**src/rtl/seq_ctrl_if.sv**
```systemverilog
// seq_ctrl_if: control handshake and datapath strobe bundle for seq_ctrl.
//   master side (controller user) drives start, abort, iters and observes
//   dp_rst, ld, en, busy, done, cnt.
//   slave side (seq_ctrl) consumes the requests and drives the strobes.
interface seq_ctrl_if #(
    parameter int CNT_W = 8
) ();
    logic             start;
    logic             abort;
    logic [CNT_W-1:0] iters;
    logic             dp_rst;
    logic             ld;
    logic             en;
    logic             busy;
    logic             done;
    logic [CNT_W-1:0] cnt;

    modport master (
        output start, abort, iters,
        input  dp_rst, ld, en, busy, done, cnt
    );

    modport slave (
        input  start, abort, iters,
        output dp_rst, ld, en, busy, done, cnt
    );
endinterface

```
**src/rtl/seq_ctrl.sv**
```systemverilog
// seq_ctrl: sequences a datapath through one clear cycle, one load cycle and
// a captured number of enable cycles, then a one-cycle done pulse.
// Runs can be aborted and, with AUTO_RESTART, relaunched straight from DONE.
//
// Ports:
//   clk  - rising-edge clock
//   clr  - synchronous active-high reset, overrides everything
//   bus  - seq_ctrl_if.slave:
//            start, abort, iters  (in)
//            dp_rst, ld, en, busy, done, cnt  (out)
//
// state | meaning
// ------+---------------------------------------------------------
// IDLE  | waiting for start; iters captured on acceptance
// CLEAR | one cycle of dp_rst; run counter cleared
// LOAD  | one cycle of ld; skips to DONE for a zero-length run
// RUN   | en high, counter increments; leaves after target cycles
// DONE  | one-cycle done pulse; may relaunch when AUTO_RESTART=1
module seq_ctrl #(
    parameter int CNT_W        = 8,
    parameter bit AUTO_RESTART = 1'b0
) (
    input  logic       clk,
    input  logic       clr,
    seq_ctrl_if.slave  bus
);

    typedef enum logic [2:0] {
        S_IDLE  = 3'd0,
        S_CLEAR = 3'd1,
        S_LOAD  = 3'd2,
        S_RUN   = 3'd3,
        S_DONE  = 3'd4
    } state_t;

    state_t           r_state;
    state_t           w_next_state;
    logic [CNT_W-1:0] r_cnt;
    logic [CNT_W-1:0] r_target;
    logic [CNT_W-1:0] w_target_m1;
    logic             w_capture;
    logic             w_last;

    logic w_dp_rst;
    logic w_ld;
    logic w_en;
    logic w_busy;
    logic w_done;

    // RUN is only entered with a non-zero target, so target-1 never wraps there.
    assign w_target_m1 = r_target - CNT_W'(1);
    assign w_last      = (r_cnt == w_target_m1);

    // iters is latched whenever a run is launched, from IDLE or from DONE.
    assign w_capture = bus.start &&
                       ((r_state == S_IDLE) ||
                        (AUTO_RESTART && (r_state == S_DONE)));

    always_ff @(posedge clk) begin
        if (clr) begin
            r_state  <= S_IDLE;
            r_cnt    <= '0;
            r_target <= '0;
        end else begin
            r_state <= w_next_state;
            if (w_capture) begin
                r_target <= bus.iters;
            end
            if (r_state == S_CLEAR) begin
                r_cnt <= '0;
            end else if (r_state == S_RUN) begin
                // Increments even on the aborting edge, so cnt reports issued en cycles.
                r_cnt <= r_cnt + CNT_W'(1);
            end
        end
    end

    always_comb begin
        w_next_state = S_IDLE;
        w_dp_rst     = 1'b0;
        w_ld         = 1'b0;
        w_en         = 1'b0;
        w_busy       = 1'b0;
        w_done       = 1'b0;
        case (r_state)
            S_IDLE: begin
                w_next_state = bus.start ? S_CLEAR : S_IDLE;
            end
            S_CLEAR: begin
                w_dp_rst     = 1'b1;
                w_busy       = 1'b1;
                w_next_state = bus.abort ? S_IDLE : S_LOAD;
            end
            S_LOAD: begin
                w_ld   = 1'b1;
                w_busy = 1'b1;
                if (bus.abort) begin
                    w_next_state = S_IDLE;
                end else if (r_target == '0) begin
                    w_next_state = S_DONE;
                end else begin
                    w_next_state = S_RUN;
                end
            end
            S_RUN: begin
                w_en   = 1'b1;
                w_busy = 1'b1;
                if (bus.abort) begin
                    w_next_state = S_IDLE;
                end else if (w_last) begin
                    w_next_state = S_DONE;
                end else begin
                    w_next_state = S_RUN;
                end
            end
            S_DONE: begin
                w_done = 1'b1;
                if (AUTO_RESTART && bus.start) begin
                    w_next_state = S_CLEAR;
                end else begin
                    w_next_state = S_IDLE;
                end
            end
            default: begin
                // Unused codes recover to IDLE.
                w_next_state = S_IDLE;
            end
        endcase
    end

    assign bus.dp_rst = w_dp_rst;
    assign bus.ld     = w_ld;
    assign bus.en     = w_en;
    assign bus.busy   = w_busy;
    assign bus.done   = w_done;
    assign bus.cnt    = r_cnt;

endmodule
```
**src/flat_wrapper.sv**
```systemverilog
// flat-port wrapper written by rule: the top's interface ports become plain ports
module seq_ctrl_flat 
#(
    parameter int CNT_W        = 8,
    parameter bit AUTO_RESTART = 1'b0
)
  (clk, clr, bus_start, bus_abort, bus_iters, bus_dp_rst, bus_ld, bus_en, bus_busy, bus_done, bus_cnt);
  seq_ctrl_if #(.CNT_W(CNT_W)) bus_i ();
  input  logic clk;
  input  logic clr;
  input wire logic [$bits(bus_i.start)-1:0] bus_start;
  input wire logic [$bits(bus_i.abort)-1:0] bus_abort;
  input wire logic [$bits(bus_i.iters)-1:0] bus_iters;
  output wire logic [$bits(bus_i.dp_rst)-1:0] bus_dp_rst;
  output wire logic [$bits(bus_i.ld)-1:0] bus_ld;
  output wire logic [$bits(bus_i.en)-1:0] bus_en;
  output wire logic [$bits(bus_i.busy)-1:0] bus_busy;
  output wire logic [$bits(bus_i.done)-1:0] bus_done;
  output wire logic [$bits(bus_i.cnt)-1:0] bus_cnt;
  assign bus_i.start = bus_start;
  assign bus_i.abort = bus_abort;
  assign bus_i.iters = bus_iters;
  assign bus_dp_rst = bus_i.dp_rst;
  assign bus_ld = bus_i.ld;
  assign bus_en = bus_i.en;
  assign bus_busy = bus_i.busy;
  assign bus_done = bus_i.done;
  assign bus_cnt = bus_i.cnt;
  seq_ctrl #(.CNT_W(CNT_W), .AUTO_RESTART(AUTO_RESTART)) u_core (.clk(clk), .clr(clr), .bus(bus_i));
endmodule
```
**config.mk**
```make
export PLATFORM = asap7
export DESIGN_NAME = seq_ctrl_flat
export DESIGN_NICKNAME = d
export VERILOG_FILES = /design/src/rtl/seq_ctrl_if.sv /design/src/rtl/seq_ctrl.sv /design/src/flat_wrapper.sv
export SDC_FILE = /design/constraint.sdc
export NUM_CORES = 1
export LEC_CHECK = 0
export BUFFER_PORTS_ARGS = -buffer_cell BUFx3_ASAP7_75t_R
export CAP_MARGIN = 20
export CORE_AREA = 1.2 1.2 7.8 8
export CORNER = TC
export DETAILED_ROUTE_END_ITERATION = 16
export DIE_AREA = 0 0 9 9.2
export SLEW_MARGIN = 10
export SYNTH_ARGS = -nofsm -noshare
export SYNTH_HDL_FRONTEND = slang
export SYNTH_SLANG_ARGS = --single-unit
```
**constraint.sdc**
```tcl
# times in ps, capacitances in fF
create_clock -name clk -period 720 [get_ports clk]
set_clock_uncertainty 15 [all_clocks]
set_input_delay 72 -clock clk [delete_from_list [all_inputs] [get_ports clk]]
set_output_delay 72 -clock clk [all_outputs]
set_load 2 [all_outputs]
```
### Word level (Yosys, flattened, before mapping)

Cells that the tools add are included.

| operators by class | value |
|---|---|
| mux-type cells | 12 |
| add/subtract/negate cells | 2 |
| reduce and logical (&&, ||, !) cells | 5 |
| eq/ne operators | 5 |

Operators with widths:

| cell | number |
|---|---|
| two-way mux 3 bit | 4 |
| one-hot mux 3 bit (4 select lines) | 1 |
| adder 8 x 1 -> 8 bit, second input constant | 1 |
| equality test 8 bit | 1 |
| logical NOT 8 bit | 1 |
| subtractor 8 x 1 -> 8 bit, second input constant | 1 |
| equality test 3 x 2 -> 1 bit, second input constant | 2 |
| two-way mux 1 bit | 6 |
| equality test 3 x 1 -> 1 bit, second input constant | 1 |
| equality test 3 bit, second input constant | 1 |
| logical NOT 3 bit | 1 |
| OR reduction 3 bit | 1 |
| two-way mux 2 bit | 1 |
| OR reduction 2 bit | 1 |
| logical AND 1 bit | 1 |

| word-level totals | value |
|---|---|
| word-level logic and storage cells | 27 |
| register bits | 19 |
| input bits | 12 |
| output and inout bits | 13 |

### Depth between registers and ports, before layout

Gate-level depths: netlist of the first run.

| depth | value |
|---|---|
| depth in word-level cells | 5 |
| depth in mapped cells | 7 |
| depth with buffers taken out | 6 |

### Least setup slack after synthesis of the first run

OpenSTA, ideal clock, no wires.

| timing path | value |
|---|---|
| kind | reg-to-reg |
| start point | register u_core.r_state[2] |
| end point | register u_core.r_cnt[7], in the netlist u_core.bus.cnt[7] |
| data required time | 689.2 ps |
| clock period less this slack | 297.6 ps |
| setup time | 15.8 ps |
| buffers on the path | 0 |
| stages on the path, launching flop included | 7 |
| arrival | 266.8 ps |
| path slack | 422.4 ps |
| cell sequence | DFFHQNx1 -> INVx3 -> OR5x2 -> OR3x2 -> OR4x1 -> XNOR2x1 -> AND2x4 |

| between the ends | value |
|---|---|
| word-level cells in the longest chain between the ends | 2 |
| elaborated cells on any way between the ends | 3 |
| those cells by class | 2 x eq/ne; 1 x reduce/logical |

Ends and longest elaborated chain:

| item | RTL line | text |
|---|---|---|
| from (decl) | seq_ctrl.sv:36 | `state_t r_state;` |
| from (signal assigned) | seq_ctrl.sv:65 | `r_state <= w_next_state;` |
| equality test 3 x 1 -> 1 bit | seq_ctrl.sv:69 | `if (r_state == S_CLEAR) begin` |
| OR reduction 2 bit (no line) | -- |  |
| to (signal assigned) | seq_ctrl.sv:73 | `r_cnt <= r_cnt + CNT_W'(1);` |
| to (decl) | seq_ctrl.sv:38 | `logic [CNT_W-1:0] r_cnt;` |

Parallel ways exist; a longest one is shown, timed or not.
A chain may end at the register's enable or synchronous reset.

### Worst setup path after layout of the first run

| timing path | value |
|---|---|
| start point | register u_core.r_state[2] |
| end point | output bus_en |

| between the ends | value |
|---|---|
| word-level cells in the longest chain between the ends | 2 |

Ends and longest elaborated chain:

| item | RTL line | text |
|---|---|---|
| equality test 3 x 2 -> 1 bit | seq_ctrl.sv:85 | `case (r_state)` |
| two-way mux 1 bit | seq_ctrl.sv:85 |  |
| to (decl) | flat_wrapper.sv:16 | `output wire logic [$bits(bus_i.en)-1:0] bus_en;` |

Every way passes these cells.

==> flow_summary.ini, run 1 <==
[place]
gp_congestion = 0.479
dp_hpwl_um = 233
port_buffers = 24

[sta]
setup_violations = 0
maxSlewViolCount = 0
maxSlewHeadroom_pct = 54.8
finalSetupTns_ps = 0
finalCritPeriodShare_pct = 43.5
rsz0062_at_grt = false
worstMarginPinSlew_ps = 145
period_needed_ps = 313
hold_violations = 0
fmax_mhz = 3200

[yosys]
syn_area_um2 = 15.8
synth_xor_area_share_pct = 9.23
synth_comb_area_leader = simple AND/OR/NAND/NOR gates
ys_types = 31
syn_inst = 128
syn_nets = 140
synthAdderAreaFrac_pct = 0.830
ys_seq_area_share_pct = 35.1
synth_compound_area_share_pct = 13.0
yosys_register_bits = 19
synth_warnings = 1
synth_simple_gate_area_share_pct = 34.8
avgSynthCellArea_um2 = 0.123

[critical_path]
arrival_ps = 226
slowest_stage = DFFHQNx1
critPathMaxStageDelay_ps = 83
path_cells = INVx3, OR3x1, INVx1, BUFx3
required_ps = 633
cp-start-kind = flip-flop
crit_path_end_kind = output port
cpLargestDelayFamily = flip-flops
path_buf_inv = 3
path_class = flip-flop to output port
critPathMaxFanout = 7

[floorplanning]
dieArea_um2 = 82.8
die_h_um = 9.20
start_util_pct = 37.3
pin_count = 25
coreArea_um2 = 42.3
fp-row-count = 24
die_width_um = 9

[finish]
n_antenna_cell = 0
drive_above_1_share_pct = 39.2
syn_to_final_growth_pct = 23.4
num-nets-final = 166

[worst_hold_path]
min_path_type = primary input to flip-flop

[global_routing]
track_usage_pct = 4.37
grt_pass1_vias = 1109
grt_overflow = 0
grt_max_degree = 18
grt_first_pass_wirelength_um = 473

[clock_tree]
cts_sinks = 19
path_clk_slew_ps = 34
cts_resized = 0
hold_buffers = 0
clk_latency_ps = 47
cts_tree = done
h-tree-depth = 1
cts_buffers = 3
cts_buffer_depth = 2
cts_root_buf = BUFx2
cts_setup_buffers = 0

[routing]
vias = 1152
drtAntennaViolNets = 0
drt_pass1_iterations = 4
vias_per_cell = 5.73
dr.first_iter.drc_count = 17
wl_um = 288
drc = 0
wl_per_cell_um = 1.43

[power_and_ir_drop]
p_total_uw = 71.5
leakagePower_uw = 0.0174
p_per_area_nw_per_um2 = 3670
peakVddDrop_uv = 712

[flow_run]
max-cap-violations = 0

[outcome]
outcome = complete, no violations
==> sequential cells by signal, summed over array words and instances (netlist names) <==
signal and flops:
u_core.r_target 8, u_core.r_state 3, u_core.bus.cnt 8
==> routing by layer <==
| metal | routed length (um) | vias to the layer above | GRT usage, % |
|---|---|---|---|
| M7 | 0 | - | 0 |
| M6 | 0 | 0 | 0 |
| M5 | 11 | 0 | 1.61 |
| M4 | 22 | 16 | 2.03 |
| M3 | 129 | 59 | 8.01 |
| M2 | 124 | 592 | 9.77 |
| M1 | - | 485 | - |
==> placed cells by master (no fill, tap or decap), types with 2 or more instances in the layout <==
cell       n
XNOR2x2    4
OR3x1      7
OA211x2    9
AND2x2     4
BUFx3     24
AND5x1     2
AOI21x1    2
AO21x1     2
INVx1     19
NAND2x1   17
OR2x2      2
DFFHQNx1  19
OAI21x1    2
OR4x1      3
AND3x2     2
NOR2x1     4
XOR2x2     4
BUFx2      3
AND3x1     9
OR5x1      2
==> logic make-up after synthesis <==
| group | count (synthesis) |
|---|---|
| adder cells (fa/ha/maj) | 1 |
| AND/OR/NAND/NOR | 58 |
| AO/OA/AOI/OAI | 18 |
| XOR/XNOR | 9 |
| buffers and inverters | 23 |
| flip-flops | 19 |
==> power breakdown <==
part           switching (uW)  internal, uW  leakage, uW
clock                    10.2          10.1     0.000512
sequential               2.26          32.8      0.00423
combinational            7.19          8.89       0.0127
==> cell usage after synthesis <==
master,n,area [um^2]
OR4x1,3,0.306
OR5x1,2,0.233
NOR2x1,4,0.350
OR3x2,1,0.102
OR2x2,2,0.175
AO21x1,2,0.175
AO32x1,1,0.117
OR3x1,7,0.612
INVx3,1,0.0729
BUFx2,3,0.219
DFFHQNx1,19,5.54
INVx1,19,0.831
AND2x4,1,0.146
XNOR2x1,1,0.175
OAI21x1,2,0.233
AND3x2,2,0.204
MAJx2,1,0.131
AND2x2,4,0.350
AOI21x1,2,0.233
NAND2x1,17,1.49
AO221x1,1,0.146
AND4x1,1,0.102
XNOR2x2,4,0.642
NAND3x1,1,0.160
XOR2x2,4,0.642
OA211x2,9,1.05
OA21x2,1,0.102
AND4x2,1,0.117
AND3x1,9,0.787
OR5x2,1,0.131
AND5x1,2,0.233
==> worst paths after layout <==
kind / from / to / slack [ps] / cells after the start
worst max-delay path: u_core.r_state[2] / bus_en / 407 / 4
worst min register to register: u_core.bus.cnt[0] / u_core.bus.cnt[0] / 57 / 2
worst min-delay path: bus_abort / u_core.r_state[2] / 33 / 3
worst max register to register: u_core.r_state[2] / u_core.bus.cnt[7] / 408 / 6
==> layout make-up <==
class                   count  area [um^2]
well taps                  48         1.40
flip-flops and latches     19         5.54
clock buffers               4        0.423
multi-input cells          86         9.14
inverters                  20        0.904
fillers                   230         22.8
repair buffers             24         2.10
==> tightest hold or removal path, cell delays in order <==
cell and delay [ps]:
BUFx3 13, OR3x1 18, AOI21x1 9
==> stage by stage <==
| step | worst slack, ps | cells | utilization, % | area, um^2 | hold slack (ps) |
|---|---|---|---|---|---|
| after floorplan | 422 | 128 | - | 15.8 | 54.9 |
| after CTS | 406 | 201 | 46.1 | 19.5 | 31.8 |
| after global routing | 398 | 201 | 46.1 | 19.5 | 31.3 |
| after global placement | 416 | 197 | 45.1 | 19.1 | 57.6 |
| final | 407 | 201 | 46.1 | 19.5 | 32.7 |
| after detailed placement | 412 | 197 | 45.1 | 19.1 | 58.7 |
No activity file was read; power rests on OpenSTA's default activity.
==> run 2: changes to the inputs <==
==> constraint.sdc (replaced) <==
# times in ps, capacitances in fF
create_clock -name clk -period 252 [get_ports clk]
set_clock_uncertainty 15 [all_clocks]
set_input_delay 25.2 -clock clk [delete_from_list [all_inputs] [get_ports clk]]
set_output_delay 25.2 -clock clk [all_outputs]
set_load 2 [all_outputs]
==> run 2 against run 1 <==
The run now ends with setup timing unresolved; register-to-register slack got worse by 440 ps; sequential share of layout area fell by 4.4 points; hold slack worse by 26 ps; largest power group unchanged; total power grew to 2.9 times the previous value; global-route usage rose by 0.79 points; final cell count grew 21%.
==> flow_summary.ini, run 2 (synthesis gave the netlist of run 1 again) <==
[routing]
drt_pass1_iterations = 2
drtAntennaViolNets = 0
vias_per_cell = 5.45
m2Wirelength_um = 131
m3_length_um = 169
drc = 0
wl_per_cell_um = 1.38
m4_length_um = 24
dr.first_iter.drc_count = 23
routed.top_layer = M5
wl_um = 336
vias = 1325

[clock_tree]
path_clk_slew_ps = 33
cts_root_buf = BUFx2
clk_latency_ps = 46
cts_buffer_depth = 2
cts_tree = done
h-tree-depth = 1
cts_buffers = 3
cts_sinks = 19

[place]
placed_cells = 226
port_buffers = 24
gp_congestion = 0.471
dp_hpwl_um = 261

[finish]
utilization_pct = 54.7
n_fill_cell = 225
drive_above_1_share_pct = 54.4
stdcell_count = 243
final_cell_mix = BUFx3 (52), INVx1 (18), DFFHQNx1 (18), NAND2x1 (16), BUFx2 (15)
n_antenna_cell = 0
num-nets-final = 208
syn_to_final_growth_pct = 46.6
layout_commonest_cell = BUFx3

[floorplanning]
pin_count = 25
die_width_um = 9
dieArea_um2 = 82.8
die_h_um = 9.20
start_util_pct = 37.3
coreArea_um2 = 42.3
fp-row-count = 24

[critical_path]
path_class = flip-flop to flip-flop
required_ps = 274
arrival_ps = 303
critPathMaxFanout = 3
reg2reg_depth = 7
crit_path_end_kind = flip-flop
cp-start-kind = flip-flop

[power_and_ir_drop]
p_per_area_nw_per_um2 = 8960
leakagePower_uw = 0.0238
peakVddDrop_uv = 2100
p_total_uw = 208

[sta]
maxSlewHeadroom_pct = 79.8
setup_violations = 6
hold_violations = 0
rsz0062_at_grt = true
finalCritPeriodShare_pct = 111
maxSlewViolCount = 0
finalSetupTns_ps = -119
worstMarginPinSlew_ps = 64.7
period_needed_ps = 280
worst_slack_ps = -28.5
fmax_mhz = 3570

[worst_hold_path]
hold_depth = 3
min_path_type = primary input to flip-flop

[global_routing]
grt_max_degree = 18
grt_overflow = 0
track_usage_pct = 5.17
grt_first_pass_wirelength_um = 556
grt_pass1_vias = 1341

[flow_run]
max-cap-violations = 0

[outcome]
violations = setup timing
outcome = finished, violations left
[run 2: cell count changes in the layout (fill, tap and decap cells not counted), sizes merged]
| cell | previous run | this run |
|---|---|---|
| BUF | 28 | 70 |
[run 2: repair_timing]
item | CTS | global route
hold buffers | 11 | 0
setup endpoints to repair | 8 | 8
resized for setup | 3 | 2
setup buffers | 2 | 0
endpoints found under the hold margin | 11 | 0
pin swaps | 5 | 6
[run 2: layout make-up]
cell class / instances / area [um^2] / share of cell area [%]
multi-input combinational: 86 / 9.21 / 39.8
timing repair buffer: 66 / 5.79 / 25.0
sequential: 19 / 5.55 / 24.0
tap: 48 / 1.40 / 6.04
inverter: 20 / 0.919 / 3.96
clock buffer: 4 / 0.292 / 1.26
[run 2: per-layer routing]
| metal | vias to the layer above | track usage [%] |
|---|---|---|
| M1 | 569 | - |
| M2 | 676 | 10.7 |
| M3 | 64 | 10.8 |
| M4 | 16 | 2.03 |
| M5 | 0 | 1.46 |
| M6 | 0 | 0 |
| M7 | - | 0 |
[run 2: worst paths after layout]
check | startpoint | end | slack [ps]
setup reg to reg | u_core.r_target[1] | u_core.r_state[2] | -28
hold reg to reg | u_core.bus.cnt[2] | u_core.bus.cnt[2] | 68
setup / recovery | u_core.r_target[1] | u_core.r_state[2] | -28
hold / removal | bus_iters[5] | u_core.r_target[5] | 7
[run 2: worst max-delay path, cell delays in order, from the launching register on]
cell and delay (ps):
DFFHQNx1 58, BUFx3 27, XOR2x2 30, OR3x1 29
AO32x1 30, AO21x1 28, OR4x1 41, AOI21x1 14
[run 2: stage by stage]
step	setup slack (ps)	hold WS, ps	instance area, um^2
3_3_place_gp	-23.8	35.7	21.7
4_1_cts	-27.3	5.66	23.1
2_1_floorplan	-38.7	19.4	15.8
6_report	-28.5	6.63	23.2
5_1_grt	-33.9	2.96	23.2
3_5_place_dp	-24.5	35.8	21.7
[run 2: power breakdown]
group	switching [uW]	internal [uW]
sequential	2.87	93.7
combinational	28.5	38.4
clock	27.8	16.2
total	59.2	148
==> run 3: changes to the inputs <==
--- a/config.mk
+++ b/config.mk
@@ -5,12 +5,13 @@
 export SDC_FILE = /design/constraint.sdc
 export NUM_CORES = 1
 export LEC_CHECK = 0
+export ABC_AREA = 1
 export BUFFER_PORTS_ARGS = -buffer_cell BUFx3_ASAP7_75t_R
 export CAP_MARGIN = 20
-export CORE_AREA = 1.2 1.2 7.8 8
+export CORE_AREA = 1.2 1.2 8.8 9
 export CORNER = TC
 export DETAILED_ROUTE_END_ITERATION = 16
-export DIE_AREA = 0 0 9 9.2
+export DIE_AREA = 0 0 10 10.2
 export SLEW_MARGIN = 10
 export SYNTH_ARGS = -nofsm -noshare
 export SYNTH_HDL_FRONTEND = slang
==> constraint.sdc (replaced) <==
# times in ps, capacitances in fF
create_clock -name clk -period 300 [get_ports clk]
set_clock_uncertainty 15 [all_clocks]
set_input_delay 30 -clock clk [delete_from_list [all_inputs] [get_ports clk]]
set_output_delay 30 -clock clk [all_outputs]
set_load 2 [all_outputs]
==> run 3 against run 2 <==
The run now ends clean; total power up 7.9%; critical path depth rose by 2; maximum frequency is 1.6% lower; critical endpoint is now u_core.r_state[0]; largest power group unchanged.
==> flow_summary.ini, run 3 <==
[outcome]
outcome = complete, no violations

[sta]
hold_violations = 0
setup_violations = 0
period_needed_ps = 285
finalSetupTns_ps = 0
fmax_mhz = 3510
rsz0062_at_grt = false
worst_slack_ps = 14.9
finalCritPeriodShare_pct = 95.0
worstMarginPinSlew_ps = 64.4
maxSlewViolCount = 0
maxSlewHeadroom_pct = 79.9

[power_and_ir_drop]
p_per_area_nw_per_um2 = 8690
p_total_uw = 224
peakVddDrop_uv = 2480
leakagePower_uw = 0.0226

[critical_path]
critPathMaxFanout = 5
arrival_ps = 310
required_ps = 325
crit_path_end_kind = flip-flop
cp-start-kind = flip-flop
cpLargestDelayFamily = simple AND/OR/NAND/NOR gates
reg2reg_depth = 9
slowest_stage = DFFHQNx2
path_class = flip-flop to flip-flop
path_buf_inv = 0
reg2reg_to = u_core.r_state[0]
path_depth = 9
rr_startpoint = u_core.r_target[0]
path_cells = NAND2x2, NOR2x2, NAND2x2, NOR2x2, OAI21x1, AOI21x1, NAND3x1, AOI21x1, OAI21x1
critPathMaxStageDelay_ps = 84
r2r_slack_ps = 15

[floorplanning]
pin_count = 25
dieArea_um2 = 102
die_width_um = 10
die_h_um = 10.2
start_util_pct = 36.7
coreArea_um2 = 56.7
fp-row-count = 28

[routing]
wl_um = 349
vias_per_cell = 5.21
drt_pass1_iterations = 2
wl_per_cell_um = 1.30
dr.first_iter.drc_count = 3
drc = 0
vias = 1395
drtAntennaViolNets = 0

[worst_hold_path]
hold-path-endpoint = u_core.bus.cnt[0]
min_path_type = primary input to flip-flop
hold_depth = 3
min_from = clr

[clock_tree]
cts_root_buf = BUFx2
path_clk_slew_ps = 39
h-tree-depth = 1
cts_buffer_depth = 2
clk_latency_ps = 49
cts_tree = done
cts_sinks = 19
cts_buffers = 3

[place]
port_buffers = 24
gp_congestion = 0.489
dp_hpwl_um = 301
place_area_um2 = 24.7
place_ws_ps = 5.12
placed_cells = 258

[yosys]
yosysTopAreaCell = DFFHQNx1
synth_top_cell_area_share_pct = 26.6
avgSynthCellArea_um2 = 0.118
synth_warnings = 1
ys_types = 26
synth_ff_type = DFFHQNx1
yosys-top-cells-area = DFFHQNx1 (27%), NAND2x1 (10%), NOR2x1 (7.6%)
syn_inst = 176
syn_nets = 188
syn_area_um2 = 20.8
ys_seq_area_share_pct = 26.6
yosys_register_bits = 19
async_flop_share_pct = 0
synth_common_cells = INVx1 (25), NAND2x1 (25), DFFHQNx1 (19)

[flow_run]
max-cap-violations = 0

[global_routing]
grt_max_degree = 18
grt_overflow = 0
m2_usage_pct = 9.48
track_usage_pct = 4.58
grt_pass1_vias = 1436
grt_use_m4_pct = 1.55
grt_first_pass_wirelength_um = 605
grt_util_m3_pct = 9.53
grt.busiest_layer = M3

[finish]
stdcell_count = 268
final_cell_area_um2 = 25.8
final_cell_mix = BUFx3 (31), INVx1 (25), NAND2x1 (25), NOR2x1 (18), DFFHQNx1 (17)
syn_to_final_growth_pct = 23.8
n_antenna_cell = 0
layout_commonest_cell = BUFx3
num-nets-final = 225
drive_above_1_share_pct = 36.8
==> run 3: cell types whose count changed after synthesis, sizes merged, moves of 5 or more <==
cell   delta
AOI21     +8
OR3       -5
OAI21     +8
AO21      +5
NOR2     +19
NAND2    +12
NAND3     +6
INV      +10
==> run 3: per-stage QoR <==
| step | utilization, % | hold WS (ps) |
|---|---|---|
| floorplan | - | 34.2 |
| global placement | 43.4 | 51.4 |
| detailed placement | 43.4 | 51.3 |
| CTS | 45.2 | 0.0852 |
| global route | 45.5 | 1.21 |
| finish | 45.5 | 1.22 |
==> run 3: final cells by class <==
type,count,area (um^2)
fillers,331,31.0
multi-input cells,123,13.5
flip-flops and latches,19,5.57
repair buffers,36,3.08
well taps,56,1.63
inverters,30,1.40
clock buffers,4,0.656
==> run 3: timing repair <==
| item | in CTS | in global routing |
|---|---|---|
| setup buffers | 0 | 1 |
| setup endpoints to repair | 0 | 2 |
| hold endpoints to repair | 6 | 0 |
| gates resized for setup | 0 | 2 |
| hold buffers | 5 | 0 |
==> run 3: power by group <==
part,switching (uW),internal [uW]
combinational,39.1,31.6
clock,26.8,43.3
sequential,4.64,78.6
==> run 3: cell families (layout without fill, tap and decap cells) <==
kind of cell	Yosys count	after routing	synth area share, %
xor+xnor	9	9	7.00
compound gates	33	33	17.4
simple gates	81	81	40.2
flops	19	19	26.6
buf+inv	34	70	8.82
==> run 3: metal layers <==
layer	part of all wire (%)	routed length (um)
M7	0	0
M6	0	0
M5	4.0	14
M4	5.7	20
M3	48	166
M2	42	148
==> run 3: how the worst max path moves through the flow <==
stage,start,to,slack (ps)
after floorplan,u_core.r_target[0],u_core.r_state[0],21
after global placement,u_core.r_target[1],u_core.r_state[0],9
after detailed placement,u_core.r_target[1],u_core.r_state[0],5
after CTS,u_core.r_target[1],u_core.r_state[0],4
after global routing,u_core.r_target[0],u_core.r_state[0],0.9
final,u_core.r_target[0],u_core.r_state[0],15
==> run 3: worst reg2reg max path, stage delays in order (launching register included) <==
cell and delay (ps):
DFFHQNx2 84, NAND2x2 34, NOR2x2 27, NAND2x2 21, NOR2x2 14, OAI21x1 16, AOI21x1 18, NAND3x1 17
AOI21x1 16, OAI21x1 14
